### config.mk
export PLATFORM = asap7
export DESIGN_NAME = xor_checksum_unit
export DESIGN_NICKNAME = d
export VERILOG_FILES = /design/src/rtl/xor_checksum_unit_pkg.sv /design/src/rtl/xor_n_bits.sv /design/src/rtl/xor_checksum_unit.sv
export SDC_FILE = /design/constraint.sdc
export NUM_CORES = 1
export LEC_CHECK = 0
export BUFFER_PORTS_ARGS = -buffer_cell BUFx2_ASAP7_75t_R
export CORE_UTILIZATION = 50
export CORNER = BC
export DETAILED_ROUTE_END_ITERATION = 8
export PLACE_DENSITY = 0.72
export SETUP_SLACK_MARGIN = 2.0
export SYNTH_ARGS = -nofsm -noshare
export SYNTH_HDL_FRONTEND = slang
export SYNTH_SLANG_ARGS = --single-unit
export TNS_END_PERCENT = 30
### constraint.sdc
# times in ps, capacitances in fF
create_clock -name clk -period 240 [get_ports clk]
set_input_delay 36 -clock clk [delete_from_list [all_inputs] [get_ports clk]]
set_output_delay 36 -clock clk [all_outputs]
set_load 2 [all_outputs]
### src/rtl/xor_checksum_unit_pkg.sv
// Shared types for the XOR checksum unit: FSM state encoding.
package xor_checksum_unit_pkg;

  typedef enum logic [1:0] {
    StIdle  = 2'd0,
    StAccum = 2'd1,
    StDone  = 2'd2
  } state_e;

endpackage

### src/rtl/xor_n_bits.sv
// Parametrised combinational bitwise XOR of two WIDTH-bit words.
module xor_n_bits #(
  parameter int unsigned WIDTH = 5
) (
  output logic [WIDTH-1:0] out,
  input  logic [WIDTH-1:0] a,
  input  logic [WIDTH-1:0] b
);

  assign out = a ^ b;

endmodule

### src/rtl/xor_checksum_unit.sv
// Streaming XOR checksum: folds a packet of words into one result with a saturating beat count.
module xor_checksum_unit
  import xor_checksum_unit_pkg::*;
#(
  parameter int unsigned     WIDTH = 5,
  parameter int unsigned     CNT_W = 8,
  parameter logic [WIDTH-1:0] SEED = '0
) (
  input  logic             clk,
  input  logic             reset,
  input  logic             in_valid,
  output logic             in_ready,
  input  logic [WIDTH-1:0] in_data,
  input  logic             in_last,
  output logic             out_valid,
  input  logic             out_ready,
  output logic [WIDTH-1:0] out_sum,
  output logic [CNT_W-1:0] out_count,
  output logic             out_parity
);

  localparam logic [CNT_W-1:0] CntMax = {CNT_W{1'b1}};

  state_e           state_q, state_d;
  logic [WIDTH-1:0] acc_q, acc_d;
  logic [CNT_W-1:0] cnt_q, cnt_d;
  logic             out_valid_q, out_valid_d;
  logic [WIDTH-1:0] out_sum_q, out_sum_d;
  logic [CNT_W-1:0] out_count_q, out_count_d;
  logic             out_parity_q, out_parity_d;

  logic [WIDTH-1:0] acc_next;
  logic [CNT_W-1:0] cnt_inc;
  logic             accept;

  // Single XOR instance serves both the running accumulator and the final capture.
  xor_n_bits #(
    .WIDTH(WIDTH)
  ) u_xor (
    .out(acc_next),
    .a  (acc_q),
    .b  (in_data)
  );

  assign in_ready = (state_q != StDone);
  assign accept   = in_valid && in_ready;
  assign cnt_inc  = (cnt_q == CntMax) ? cnt_q : cnt_q + 1'b1;

  always_comb begin
    state_d      = state_q;
    acc_d        = acc_q;
    cnt_d        = cnt_q;
    out_valid_d  = out_valid_q;
    out_sum_d    = out_sum_q;
    out_count_d  = out_count_q;
    out_parity_d = out_parity_q;

    case (state_q)
      StIdle, StAccum: begin
        if (accept) begin
          if (in_last) begin
            out_sum_d    = acc_next;
            out_count_d  = cnt_inc;
            out_parity_d = ^acc_next;
            out_valid_d  = 1'b1;
            state_d      = StDone;
          end else begin
            acc_d   = acc_next;
            cnt_d   = cnt_inc;
            state_d = StAccum;
          end
        end
      end
      StDone: begin
        // Release only; in_ready is low here, so no beat can be taken this cycle.
        if (out_ready) begin
          out_valid_d = 1'b0;
          acc_d       = SEED;
          cnt_d       = '0;
          state_d     = StIdle;
        end
      end
      default: begin
        state_d     = StIdle;
        acc_d       = SEED;
        cnt_d       = '0;
        out_valid_d = 1'b0;
      end
    endcase
  end

  always_ff @(posedge clk) begin
    if (reset) begin
      state_q      <= StIdle;
      acc_q        <= SEED;
      cnt_q        <= '0;
      out_valid_q  <= 1'b0;
      out_sum_q    <= '0;
      out_count_q  <= '0;
      out_parity_q <= 1'b0;
    end else begin
      state_q      <= state_d;
      acc_q        <= acc_d;
      cnt_q        <= cnt_d;
      out_valid_q  <= out_valid_d;
      out_sum_q    <= out_sum_d;
      out_count_q  <= out_count_d;
      out_parity_q <= out_parity_d;
    end
  end

  assign out_valid  = out_valid_q;
  assign out_sum    = out_sum_q;
  assign out_count  = out_count_q;
  assign out_parity = out_parity_q;

endmodule

### Yosys cells after proc, flatten, opt, wreduce, memory -nomap -nowiden

Cells that the tools add are included.

* flip-flop bits (word level): 30
* input port bits: 10
* output and inout bits: 16
* word-level logic and storage cells: 42

* add/sub/neg operators: 1
* equality and inequality tests: 8
* multiplexer cells: 17
* bitwise logic cells: 1
* reduce and logical (&&, ||, !) cells: 8

Operators with widths (number)
* $mux 8: 4
* $pmux 8 s2: 1
* $mux 5: 3
* $ne 2x2->1 const B: 5
* $pmux 5 s2: 1
* $reduce_and 3->1: 3
* $add 8x1->8 const B: 1
* $eq 8x8->1 const B: 1
* $mux 2: 3
* $reduce_xor 5->1: 1
* $xor 5x5->5: 1
* $pmux 2 s2: 1
* $mux 1: 3
* $eq 2x1->1 const B: 1
* $eq 2x2->1 const B: 1
* $logic_not 2->1: 1
* $pmux 1 s2: 1
* $reduce_and 2->1: 1
* $reduce_or 2->1: 1
* $logic_and 1x1->1: 1

### Longest topological paths before layout

Gate-level depths: netlist of run 1.

* depth in word-level cells: 5
* mapped depth: 7
* gate-level depth less buffers: 5

### Hierarchy

A second synthesis of run 1 with hierarchy kept.

* cell total of the unflattened synthesis: 184
* area, all modules: 23.095 µm²

Modules (own cells, without submodules)
* xor_checksum_unit: times used 1, cells each 179, area each 22.220 µm², sequential area each 8.748 µm²
* xor_n_bits: times used 1, cells each 5, area each 0.875 µm², sequential area each 0.000 µm²

### Worst setup path after synthesis of run 1

OpenSTA, ideal clock, no wires.

* path kind: reg-to-reg
* start point: register cnt_q[1]
* end point: register out_count_q[1] (netlist: out_count[1])
* library setup time: 13.6 ps
* arrival: 181.5 ps
* data required time: 226.4 ps
* setup slack: 44.8 ps
* cell stages (with the launch flop): 7
* path buffers: 2
* clock period less this slack: 195.2 ps
* cell sequence: DFFHQNx1 > OR4x1 > BUFx6f > OR5x1 > BUFx6f > OA211x2 > AOI211x1

* word-level cells in the longest chain between the ends: 2
* elaborated cells between the ends (all ways): 3
* classes of those cells: 1 x add/sub; 1 x eq/ne; 1 x mux

RTL lines
* start: declaration: line xor_checksum_unit.sv:26 `logic [CNT_W-1:0] cnt_q, cnt_d;`
* start signal: assignment: line xor_checksum_unit.sv:104 `cnt_q <= cnt_d;`
* $add 8x1->8 or $eq 8x8->1 (tied branches): line xor_checksum_unit.sv:47 `assign cnt_inc = (cnt_q == CntMax) ? cnt_q : cnt_q + 1'b1;`
* $mux 8 (*): line xor_checksum_unit.sv:47
* end signal: assignment: line xor_checksum_unit.sv:107 `out_count_q <= out_count_d;`
* end: declaration: line xor_checksum_unit.sv:29 `logic [CNT_W-1:0] out_count_q, out_count_d;`

Every way passes the cells marked *; elsewhere a longest branch is shown, timed or not.
A chain may end at the register's enable or synchronous reset.

### Worst setup path in the final report of run 1

Ends and elaborated chain as after synthesis.

==> metrics.md, run 1 <==
| Metric | Value |
|---|---|
| Status | complete, no violations |
| IO Pins | 26 |
| DR iter-0 viols | 27 |
| Worst Setup SP | cnt_q[1]$_SDFFE_PP0P_ |
| CP startpoint kind | flop |
| Pwr dens | 14420 mW/mm^2 |
| Die height | 8.883 um |
| # resized after CTS | 0 |
| Min-Delay Startpoint | in_valid |
| Seq/Total Area, Yosys | 36.92% |
| Post-DP HPWL | 298.1 um |
| # port buffers | 25 |
| Worst hold path type | in2reg |
| Number of buffers created by CTS | 5 |
| LEAKAGE | 16.31 nW |
| Vias in the first global route | 1626 |
| Most frequent cells in the layout | BUFx2 (32), DFFHQNx1 (30), INVx1 (25) |
| Antenna Nets Post-Route | 0 |
| Die area | 78.91 um^2 |
| Number of max-cap violations | 0 |
| Row Count | 25 |
| Routability Congestion | 0.5113 |
| Gate Count Post-Synth | 187 |
| Ys Warns | 1 |
| Synth top area cells | DFFHQNx1 (37%), AOI21x1 (5.9%), OR3x1 (5.5%) |
| Worst-path clk slew | 20 ps |
| Final number of setup-violating endpoints | 0 |
| Slew @ Worst Pin | 75.36 ps |
| RSZ-0062 raised after global routing | false |
| Syn nets | 197 |
| Synthesis-to-layout area growth | 12.74% |
| Clk Latency, worst-skew pair | 36 ps |
| Chip width | 8.883 um |
| Vias | 1655 |
| Diode count | 0 |
| CTS Hold Buffers Added | 0 |
| Fin. Hold Viols | 0 |
| Commonest non-fill, non-tap cell in the layout | BUFx2 |
| Via density per instance | 6.365 |
| Max-slew violations | 0 |
| Setup Buffers After CTS | 0 |
| Top cell type by total area after synthesis | DFFHQNx1 |
| Yosys cell types | 26 |
| Largest net degree at the start of global routing | 18 |
| Synthesized cell area | 23.69 um^2 |
| Global-route wire length before repair | 699 um |
| Clock Path Buffers | 2 |
| Critical path arrival | 226 ps |
| Final period utilization | 83.53% |
| Post-layout minimum cycle time | 200.5 ps |
| VDD IR-drop max | 2750 uV |
| TritonRoute pass-1 iters | 2 |
| Setup TNS | 0 ps |
| Fin area | 26.71 um^2 |
| TritonCTS clock tree | done |
| Core footprint | 45.93 um^2 |
| Worst-path maximum fanout | 10 |
| Avg WL per Cell | 1.600 um |
| Final wirelength | 416 um |
| Final Skew | 2.602 ps |
| Tot GR Track Use | 7.072% |
| Syn Area/Cell | 0.1267 um^2 |
| CP Data Required Time | 265 ps |
| Share of cells above drive strength 1 | 36.19% |
| H-tree depth | 2 |
| Rel. slew slack | 76.45% |
| Drt drc | 0 |
| R2r startpoint | cnt_q[1]$_SDFFE_PP0P_ |
| Nets | 220 |
| Gr ovfl total | 0 |
| Share of Yosys cell area claimed by the top area cell type | 36.92% |
| Initial Util | 51.59% |
| Area after DPL | 26.20 um^2 |
| CTS Root Cell | BUFx2 |
| CTS Sinks | 30 |
| Crit Path Class | reg2reg |
| Max Fclk | 4988 MHz |
| Crit. End Element | flop |
| #FFs+latches synth | 30 |
==> logic make-up (layout without fill, tap and decap cells) <==
kind of cell / after synthesis / in the layout / share of synthesized area (%)
XOR/XNOR: 10 / 10 / 6.769
flip-flops: 30 / 30 / 36.92
buffers and inverters: 37 / 60 / 8.985
AND/OR/NAND/NOR: 61 / 61 / 23.14
AO/OA/AOI/OAI: 49 / 49 / 24.18
==> path summary, 6_finish.rpt <==
check / end / slack, ps / cells past startpoint
max: out_count[1]$_SDFFE_PP0P_ / 40 / 4
min: state_q[0]$_SDFFE_PP0P_ / 19 / 3
max reg2reg: out_count[1]$_SDFFE_PP0P_ / 40 / 4
min reg2reg: out_count[1]$_SDFFE_PP0P_ / 40 / 1
==> final cells by class <==
class	count	area, um^2
clock buffers	7	0.5103
fillers	254	19.22
inverters	25	1.094
multi-input cells	120	12.82
flip-flops and latches	30	8.748
well taps	50	1.458
repair buffers	28	2.085
==> Yosys cell counts <==
cell type  number
NOR2x1          7
DFFHQNx1       30
XNOR2x2         7
OA211x2         7
OR5x1           1
NAND2x1        10
AOI21x1        12
BUFx2           9
AO21x1         10
OAI21x1         1
OR4x1           1
OR4x2           2
AND3x1         12
OR3x1          15
AOI211x1        6
OA21x2          9
OR2x2           8
INVx1          25
BUFx3           1
OAI22x1         2
AND2x2          4
XOR2x2          3
OR3x4           1
AO221x1         1
AO32x1          1
BUFx6f          2
==> critical path, cell delays in order, from the launching register on <==
cell and delay [ps]:
DFFHQNx1 52, OR4x1 33, OR5x1 53, OA211x2 38, AOI211x1 10
==> routing by layer <==
layer,routed length [um],GRT usage (%),up-vias
M7,0,0,-
M6,0,0,0
M5,21,3.488,0
M4,34,3.066,23
M3,197,13.39,85
M2,162,14.74,874
M1,-,-,673
==> sequential cells by signal (all words and copies together), names as in the netlist <==
signal and cells:
cnt_q 8, out_sum 5, out_parity 1, state_q 2, out_valid 1, acc_q 5, out_count 8
==> metrics by stage <==
step	setup slack [ps]	cells	hold slack (ps)	utilization, %	power [mW]
after detailed placement	44.48	253	40.27	57.05	0.2930
after global routing	35.05	260	16.49	58.16	0.3973
final	39.52	260	18.61	58.16	0.3852
after global placement	47.39	253	40.31	57.05	0.2920
after floorplan	44.84	187	39.04	-	0.2770
after CTS	40.73	260	17.80	58.16	0.3876
==> where the power goes <==
group / leakage (nW) / switching [mW] / internal (mW) / total [mW]
combinational: 11.1 / 0.0400 / 0.0389 / 0.0789
sequential: 4.90 / 0.00695 / 0.200 / 0.207
clock: 0.304 / 0.0609 / 0.0386 / 0.0995
Power figures use the tool's default switching activity.
==> inputs of run 2 (changes only) <==
--- a/config.mk
+++ b/config.mk
@@ -5,11 +5,12 @@
 export SDC_FILE = /design/constraint.sdc
 export NUM_CORES = 1
 export LEC_CHECK = 0
+export ABC_AREA = 1
 export BUFFER_PORTS_ARGS = -buffer_cell BUFx2_ASAP7_75t_R
 export CORE_UTILIZATION = 50
 export CORNER = BC
 export DETAILED_ROUTE_END_ITERATION = 8
-export PLACE_DENSITY = 0.72
+export PLACE_DENSITY = 0.75
 export SETUP_SLACK_MARGIN = 2.0
 export SYNTH_ARGS = -nofsm -noshare
 export SYNTH_HDL_FRONTEND = slang
==> constraint.sdc (replaced) <==
# times in ps, capacitances in fF
create_clock -name clk -period 180 [get_ports clk]
set_input_delay 27 -clock clk [delete_from_list [all_inputs] [get_ports clk]]
set_output_delay 27 -clock clk [all_outputs]
set_load 2 [all_outputs]
==> run 2 against run 1 <==
  * Design area rose by 2.6%
  * Global-route usage is 0.27 points lower
  * Sequential power grew 34%
  * Utilization up 1.0 points
  * Via count is 6.9% lower
  * Highest routed layer unchanged
==> metrics.md, run 2 <==
| Metric | Value |
|---|---|
| Final Skew | 2.601 ps |
| Layout fillers | 257 |
| Global route hottest layer | M3 |
| Yosys cell types | 20 |
| Reg2reg end | cnt_q[3]$_SDFFE_PP0P_ |
| Synthesis-to-layout area growth | 15.13% |
| Slowest stage delay, CP | 51 ps |
| Number of buffers created by CTS | 5 |
| Clk Latency, worst-skew pair | 37 ps |
| Setup Buffers After CTS | 0 |
| Reg2reg setup slack | 9 ps |
| Synthesized cell area | 23.80 um^2 |
| Share of cells above drive strength 1 | 36.02% |
| DR iter-0 viols | 23 |
| Via density per instance | 5.900 |
| Gr ovfl total | 0 |
| Avg WL per Cell | 1.498 um |
| M4 wire length | 26 um |
| Fin util | 59.18% |
| Pwr dens | 21310 mW/mm^2 |
| Worst hold path type | in2reg |
| M3 WL | 201 um |
| LEAKAGE | 16.23 nW |
| Grt M3 use | 14.08% |
| Setup TNS | 0 ps |
| # port buffers | 25 |
| CTS Hold Buffers Added | 0 |
| Worst-path maximum fanout | 14 |
| M2 Wirelength | 144 um |
| CP max-delay cell | DFFHQNx1 |
| H-tree depth | 2 |
| IO Pins | 26 |
| TritonCTS clock tree | done |
| Hold Path Cell Cnt | 3 |
| Routing usage on M4 | 2.643% |
| Vias in the first global route | 1591 |
| Nets | 220 |
| Post-synth top cells | DFFHQNx1 (30), AOI21x1 (26), INVx1 (24), AO21x1 (21), OA21x2 (15) |
| Post-layout minimum cycle time | 170.8 ps |
| Fin. Hold Viols | 0 |
| Family with the most delay on the worst path | flip-flops |
| Share of Yosys cell area claimed by the top area cell type | 36.76% |
| TritonRoute pass-1 iters | 2 |
| Final period utilization | 94.89% |
| Die area | 79.17 um^2 |
| Worst-path clk slew | 21 ps |
| Cell Chain, Critical Path | INVx2 -> NAND2x2 -> NOR2x2 -> AOI21x1 -> AND2x4 -> OAI21x1 -> AOI21x1 |
| Critical path arrival | 195 ps |
| Most used cell, CP | AOI21x1 |
| RSZ-0062 raised after global routing | false |
| Chip width | 8.898 um |
| Top cell type by total area after synthesis | DFFHQNx1 |
| # resized after CTS | 0 |
| Max-slew violations | 0 |
| R2r startpoint | state_q[1]$_SDFFE_PP0P_ |
| Die height | 8.898 um |
| Seq/Total Area, Yosys | 36.76% |
| CP Data Required Time | 204 ps |
| Initial Util | 51.40% |
| CTS Sinks | 30 |
| Crit Path Class | reg2reg |
| Commonest non-fill, non-tap cell in the layout | BUFx2 |
| Syn Area/Cell | 0.1307 um^2 |
| M2 GRT Util | 13.53% |
| Slew @ Worst Pin | 76.45 ps |
| Crit. End Element | flop |
| #FFs+latches synth | 30 |
| Ys Warns | 1 |
| Rel. slew slack | 76.11% |
| Status | complete, no violations |
| Vias | 1540 |
| Final wirelength | 391 um |
| Hold Path End | state_q[1]$_SDFFE_PP0P_ |
| Gate Count Post-Synth | 182 |
| VDD IR-drop max | 3341 uV |
| Most frequent cell after synthesis | DFFHQNx1 |
| Post-DP HPWL | 300.6 um |
| Antenna Nets Post-Route | 0 |
| Clock Path Buffers | 2 |
| Critical path buffers and inverters | 1 |
| Global-route wire length before repair | 674 um |
| Largest net degree at the start of global routing | 22 |
| Most used DFF post-synth | DFFHQNx1 |
| Row Count | 25 |
| Min-Delay Startpoint | out_ready |
| Most frequent cells in the layout | BUFx2 (31), DFFHQNx1 (29), AOI21x1 (26) |
| FF+latch area | 8.763 um^2 |
| Reg2reg path depth | 7 |
| Drt drc | 0 |
| Multi-input logic area | 13.02 um^2 |
| Ys async rst share | 0% |
| Tot GR Track Use | 6.805% |
| Synth top area cells | DFFHQNx1 (37%), AOI21x1 (13%), AO21x1 (7.7%) |
| Number of max-cap violations | 0 |
| Syn nets | 192 |
| Diode count | 0 |
| Routability Congestion | 0.4889 |
| Max Fclk | 5855 MHz |
| Core footprint | 46.29 um^2 |
| CP startpoint kind | flop |
| CTS Root Cell | BUFx2 |
| Final number of setup-violating endpoints | 0 |
run 2: cell count changes after synthesis, sizes merged, moves of 6 or more:
cell | before | now
OR3 | 16 | 0
AOI21 | 12 | 26
AO21 | 10 | 21
AND3 | 12 | 2
NOR2 | 7 | 15
OAI21 | 1 | 9
OR2 | 8 | 0
OA211 | 7 | 0
AOI211 | 6 | 0
OA21 | 9 | 15
run 2: metrics by stage:
stage | hold WS, ps | setup WS (ps) | std cells | area, um^2 | power, mW
final | 13.19 | 9.192 | 261 | 27.40 | 0.5838
after global placement | 45.13 | 15.93 | 253 | 26.61 | 0.4100
after floorplan | 39.17 | 7.571 | 182 | 23.81 | 0.3906
after CTS | 12.27 | 9.164 | 261 | 27.40 | 0.5871
after global routing | 12.13 | 3.700 | 261 | 27.40 | 0.5999
after detailed placement | 45.34 | 11.63 | 253 | 26.61 | 0.4126
run 2: final cells by class:
class	count	share of cell area [%]
well taps	50	5.322
flip-flops and latches	30	31.99
multi-input cells	118	47.53
repair buffers	30	8.249
inverters	25	4.045
clock buffers	8	2.874
run 2: worst max-delay path by stage:
stage,from,cells past startpoint,to
floorplan,cnt_q[0]$_SDFFE_PP0P_,7,cnt_q[2]$_SDFFE_PP0P_
global placement,cnt_q[1]$_SDFFE_PP0P_,6,cnt_q[6]$_SDFFE_PP0P_
detailed placement,cnt_q[1]$_SDFFE_PP0P_,6,cnt_q[6]$_SDFFE_PP0P_
CTS,state_q[1]$_SDFFE_PP0P_,7,cnt_q[5]$_SDFFE_PP0P_
global route,state_q[1]$_SDFFE_PP0P_,7,cnt_q[5]$_SDFFE_PP0P_
finish,state_q[1]$_SDFFE_PP0P_,7,cnt_q[3]$_SDFFE_PP0P_
run 2: logic make-up (layout without fill, tap and decap cells):
group                     count (synthesis)  count (layout)  synth area share (%)
AOI/OAI and AO/OA                        71              71                 31.31
xor gates and xnor gates                 14              14                 9.436
buffers and inverters                    34              63                 8.517
DFF                                      30              30                 36.76
and+or+nand+nor                          33              33                 13.97
run 2: worst min-delay path, delay by kind of cell:
kind	cells	cell delay [ps]
AO/OA/AOI/OAI	1	16
buffers and inverters	1	12
AND/OR/NAND/NOR	1	8
run 2: power by group:
group	leakage, nW	total (mW)	switching, mW	internal (mW)
registers	4.94	0.277	0.00884	0.268
logic	10.7	0.125	0.0697	0.0552
clock network	0.576	0.182	0.0869	0.0949
run 2: per-layer routing:
metal | part of all wire [%] | up-vias
M1 | - | 640
M2 | 37 | 819
M3 | 51 | 62
M4 | 6.6 | 19
M5 | 4.6 | 0
M6 | 0 | 0
M7 | 0 | -
==> inputs of run 3 (changes only) <==
--- a/config.mk
+++ b/config.mk
@@ -9,8 +9,9 @@
 export BUFFER_PORTS_ARGS = -buffer_cell BUFx2_ASAP7_75t_R
 export CORE_UTILIZATION = 50
 export CORNER = BC
+export CTS_CLUSTER_SIZE = 16
 export DETAILED_ROUTE_END_ITERATION = 8
-export PLACE_DENSITY = 0.75
+export PLACE_DENSITY = 0.81
 export SETUP_SLACK_MARGIN = 2.0
 export SYNTH_ARGS = -nofsm -noshare
 export SYNTH_HDL_FRONTEND = slang
==> run 3 against run 2 <==
  * Final cell count did not move
  * Utilization rose by 0.25 points
  * Fmax rose by 2.3%
  * Non-clock buffer count did not move
  * Via count fell by 2.8%
  * Critical path depth did not move
  * Setup slack improved by 3.8 ps
  * Clock-buffer cell count fell by 1
  * Clock power rose by 14%
  * Sequential power barely moved
  * Largest cell class unchanged
  * Largest power group unchanged
==> metrics.md, run 3 (same netlist as run 2, synthesis figures left out) <==
| Metric | Value |
|---|---|
| Die area | 79.17 um^2 |
| Critical path depth | 7 |
| Initial Util | 51.40% |
| Global-route wire length before repair | 624 um |
| Number of buffers created by CTS | 5 |
| Critical path arrival | 192 ps |
| Pwr dens | 22090 mW/mm^2 |
| Setup Buffers After CTS | 0 |
| M2 GRT Util | 13.73% |
| Worst-path maximum fanout | 14 |
| Reg2reg setup slack | 13 ps |
| CP startpoint kind | flop |
| LEAKAGE | 16.37 nW |
| Reg2reg path depth | 7 |
| Max-slew violations | 0 |
| Gr ovfl total | 0 |
| Routability Congestion | 0.4859 |
| Final wirelength | 354 um |
| Commonest non-fill, non-tap cell in the layout | BUFx2 |
| Chip width | 8.898 um |
| Layout fillers | 251 |
| CP max-delay cell | DFFHQNx1 |
| Number of max-cap violations | 0 |
| Most frequent cells in the layout | BUFx2 (30), DFFHQNx1 (29), AOI21x1 (26) |
| Min-Delay Startpoint | out_ready |
| Cell Chain, Critical Path | INVx2 -> NAND2x2 -> NOR2x2 -> AOI21x1 -> AND2x4 -> OAI21x1 -> AOI21x1 |
| Row Count | 25 |
| TritonRoute pass-1 iters | 2 |
| Vias in the first global route | 1493 |
| Clock Path Buffers | 2 |
| Worst hold path type | in2reg |
| Avg WL per Cell | 1.356 um |
| Post-DP HPWL | 262.1 um |
| Worst Setup SP | state_q[1]$_SDFFE_PP0P_ |
| # resized after CTS | 0 |
| Reg2reg end | cnt_q[2]$_SDFFE_PP0P_ |
| H-tree depth | 2 |
| Tot GR Track Use | 6.205% |
| Slowest stage delay, CP | 50 ps |
| Antenna Nets Post-Route | 0 |
| Status | complete, no violations |
| Die height | 8.898 um |
| IO Pins | 26 |
| RSZ-0062 raised after global routing | false |
| VDD IR-drop max | 4534 uV |
| Routing usage on M4 | 2.061% |
| Largest net degree at the start of global routing | 22 |
| Max Fclk | 5987 MHz |
| Most used cell, CP | AOI21x1 |
| Via density per instance | 5.736 |
| Synthesis-to-layout area growth | 15.62% |
| DR iter-0 viols | 25 |
| Fin util | 59.43% |
| Rel. slew slack | 75.20% |
| Share of cells above drive strength 1 | 36.02% |
| CTS Sinks | 30 |
| Nets | 220 |
| Global route hottest layer | M2 |
| Diode count | 0 |
| Final number of setup-violating endpoints | 0 |
| Critical path buffers and inverters | 1 |
| R2r startpoint | state_q[1]$_SDFFE_PP0P_ |
| Post-layout minimum cycle time | 167.0 ps |
| Clk Latency, worst-skew pair | 37 ps |
| Grt M3 use | 11.67% |
| Crit Path Class | reg2reg |
| CTS Root Cell | BUFx2 |
| Final Skew | 3.100 ps |
| Worst-path clk slew | 21 ps |
| Crit. End Element | flop |
| CP Capture Point | cnt_q[2]$_SDFFE_PP0P_ |
| CP Data Required Time | 205 ps |
| Drt drc | 0 |
| Core footprint | 46.29 um^2 |
| TritonCTS clock tree | done |
| Fin. Hold Viols | 0 |
| CTS Hold Buffers Added | 0 |
| Setup TNS | 0 ps |
| Slew @ Worst Pin | 79.37 ps |
| Vias | 1497 |
| Final period utilization | 92.79% |
| # port buffers | 25 |
| Family with the most delay on the worst path | flip-flops |
run 3: changes by cell type in the layout (fill, tap and decap cells not counted):
cell | previous run | this run
BUFx12 | 1 | 2
BUFx2 | 31 | 30
BUFx4f | 1 | 0
INVx3 | 0 | 1
run 3: worst register-to-register path, stage by stage, from the launching register on:
cell and delay [ps]:
DFFHQNx1 50, INVx2 13, NAND2x2 12, NOR2x2 10, AOI21x1 15, AND2x4 27
OAI21x1 19, AOI21x1 10
run 3: area by class of cell:
class	instances	area [um^2]	area share (%)
multi-input combinational	118	13.02	47.32
sequential	30	8.763	31.85
timing repair buffer	30	2.260	8.214
tap	50	1.458	5.299
inverter	25	1.108	4.028
clock buffer	7	0.8311	3.021
clock inverter	1	0.07290	0.2650
run 3: stage by stage:
stage | std cells | setup slack [ps] | hold slack (ps) | power (mW) | area [um^2]
2_1_floorplan | 182 | 7.571 | 39.17 | 0.3906 | 23.81
3_3_place_gp | 253 | 15.71 | 45.07 | 0.4104 | 26.61
3_5_place_dp | 253 | 14.19 | 45.18 | 0.4113 | 26.61
4_1_cts | 261 | 14.87 | 11.86 | 0.6121 | 27.51
5_1_grt | 261 | 4.266 | 12.29 | 0.6251 | 27.51
6_report | 261 | 12.97 | 12.84 | 0.6078 | 27.51
run 3: worst min path at each step:
stage / to / slack [ps] / depth (start not counted)
floorplan: state_q[1]$_SDFFE_PP0P_ / 39 / 2
global placement: out_count[1]$_SDFFE_PP0P_ / 45 / 2
detailed placement: out_count[1]$_SDFFE_PP0P_ / 45 / 2
CTS: state_q[1]$_SDFFE_PP0P_ / 12 / 3
global route: state_q[1]$_SDFFE_PP0P_ / 12 / 3
finish: state_q[1]$_SDFFE_PP0P_ / 13 / 3
run 3: layer usage:
metal	up-vias	routed length [um]
M6	0	0
M3	60	163
M7	-	0
M4	20	27
M2	777	145
M5	0	17
M1	640	-
run 3: where the power goes:
part / leakage [nW] / internal (mW) / switching [mW]
logic: 10.7 / 0.0552 / 0.0691
registers: 4.94 / 0.268 / 0.00868
clock network: 0.723 / 0.115 / 0.0916
total: 16.4 / 0.438 / 0.169
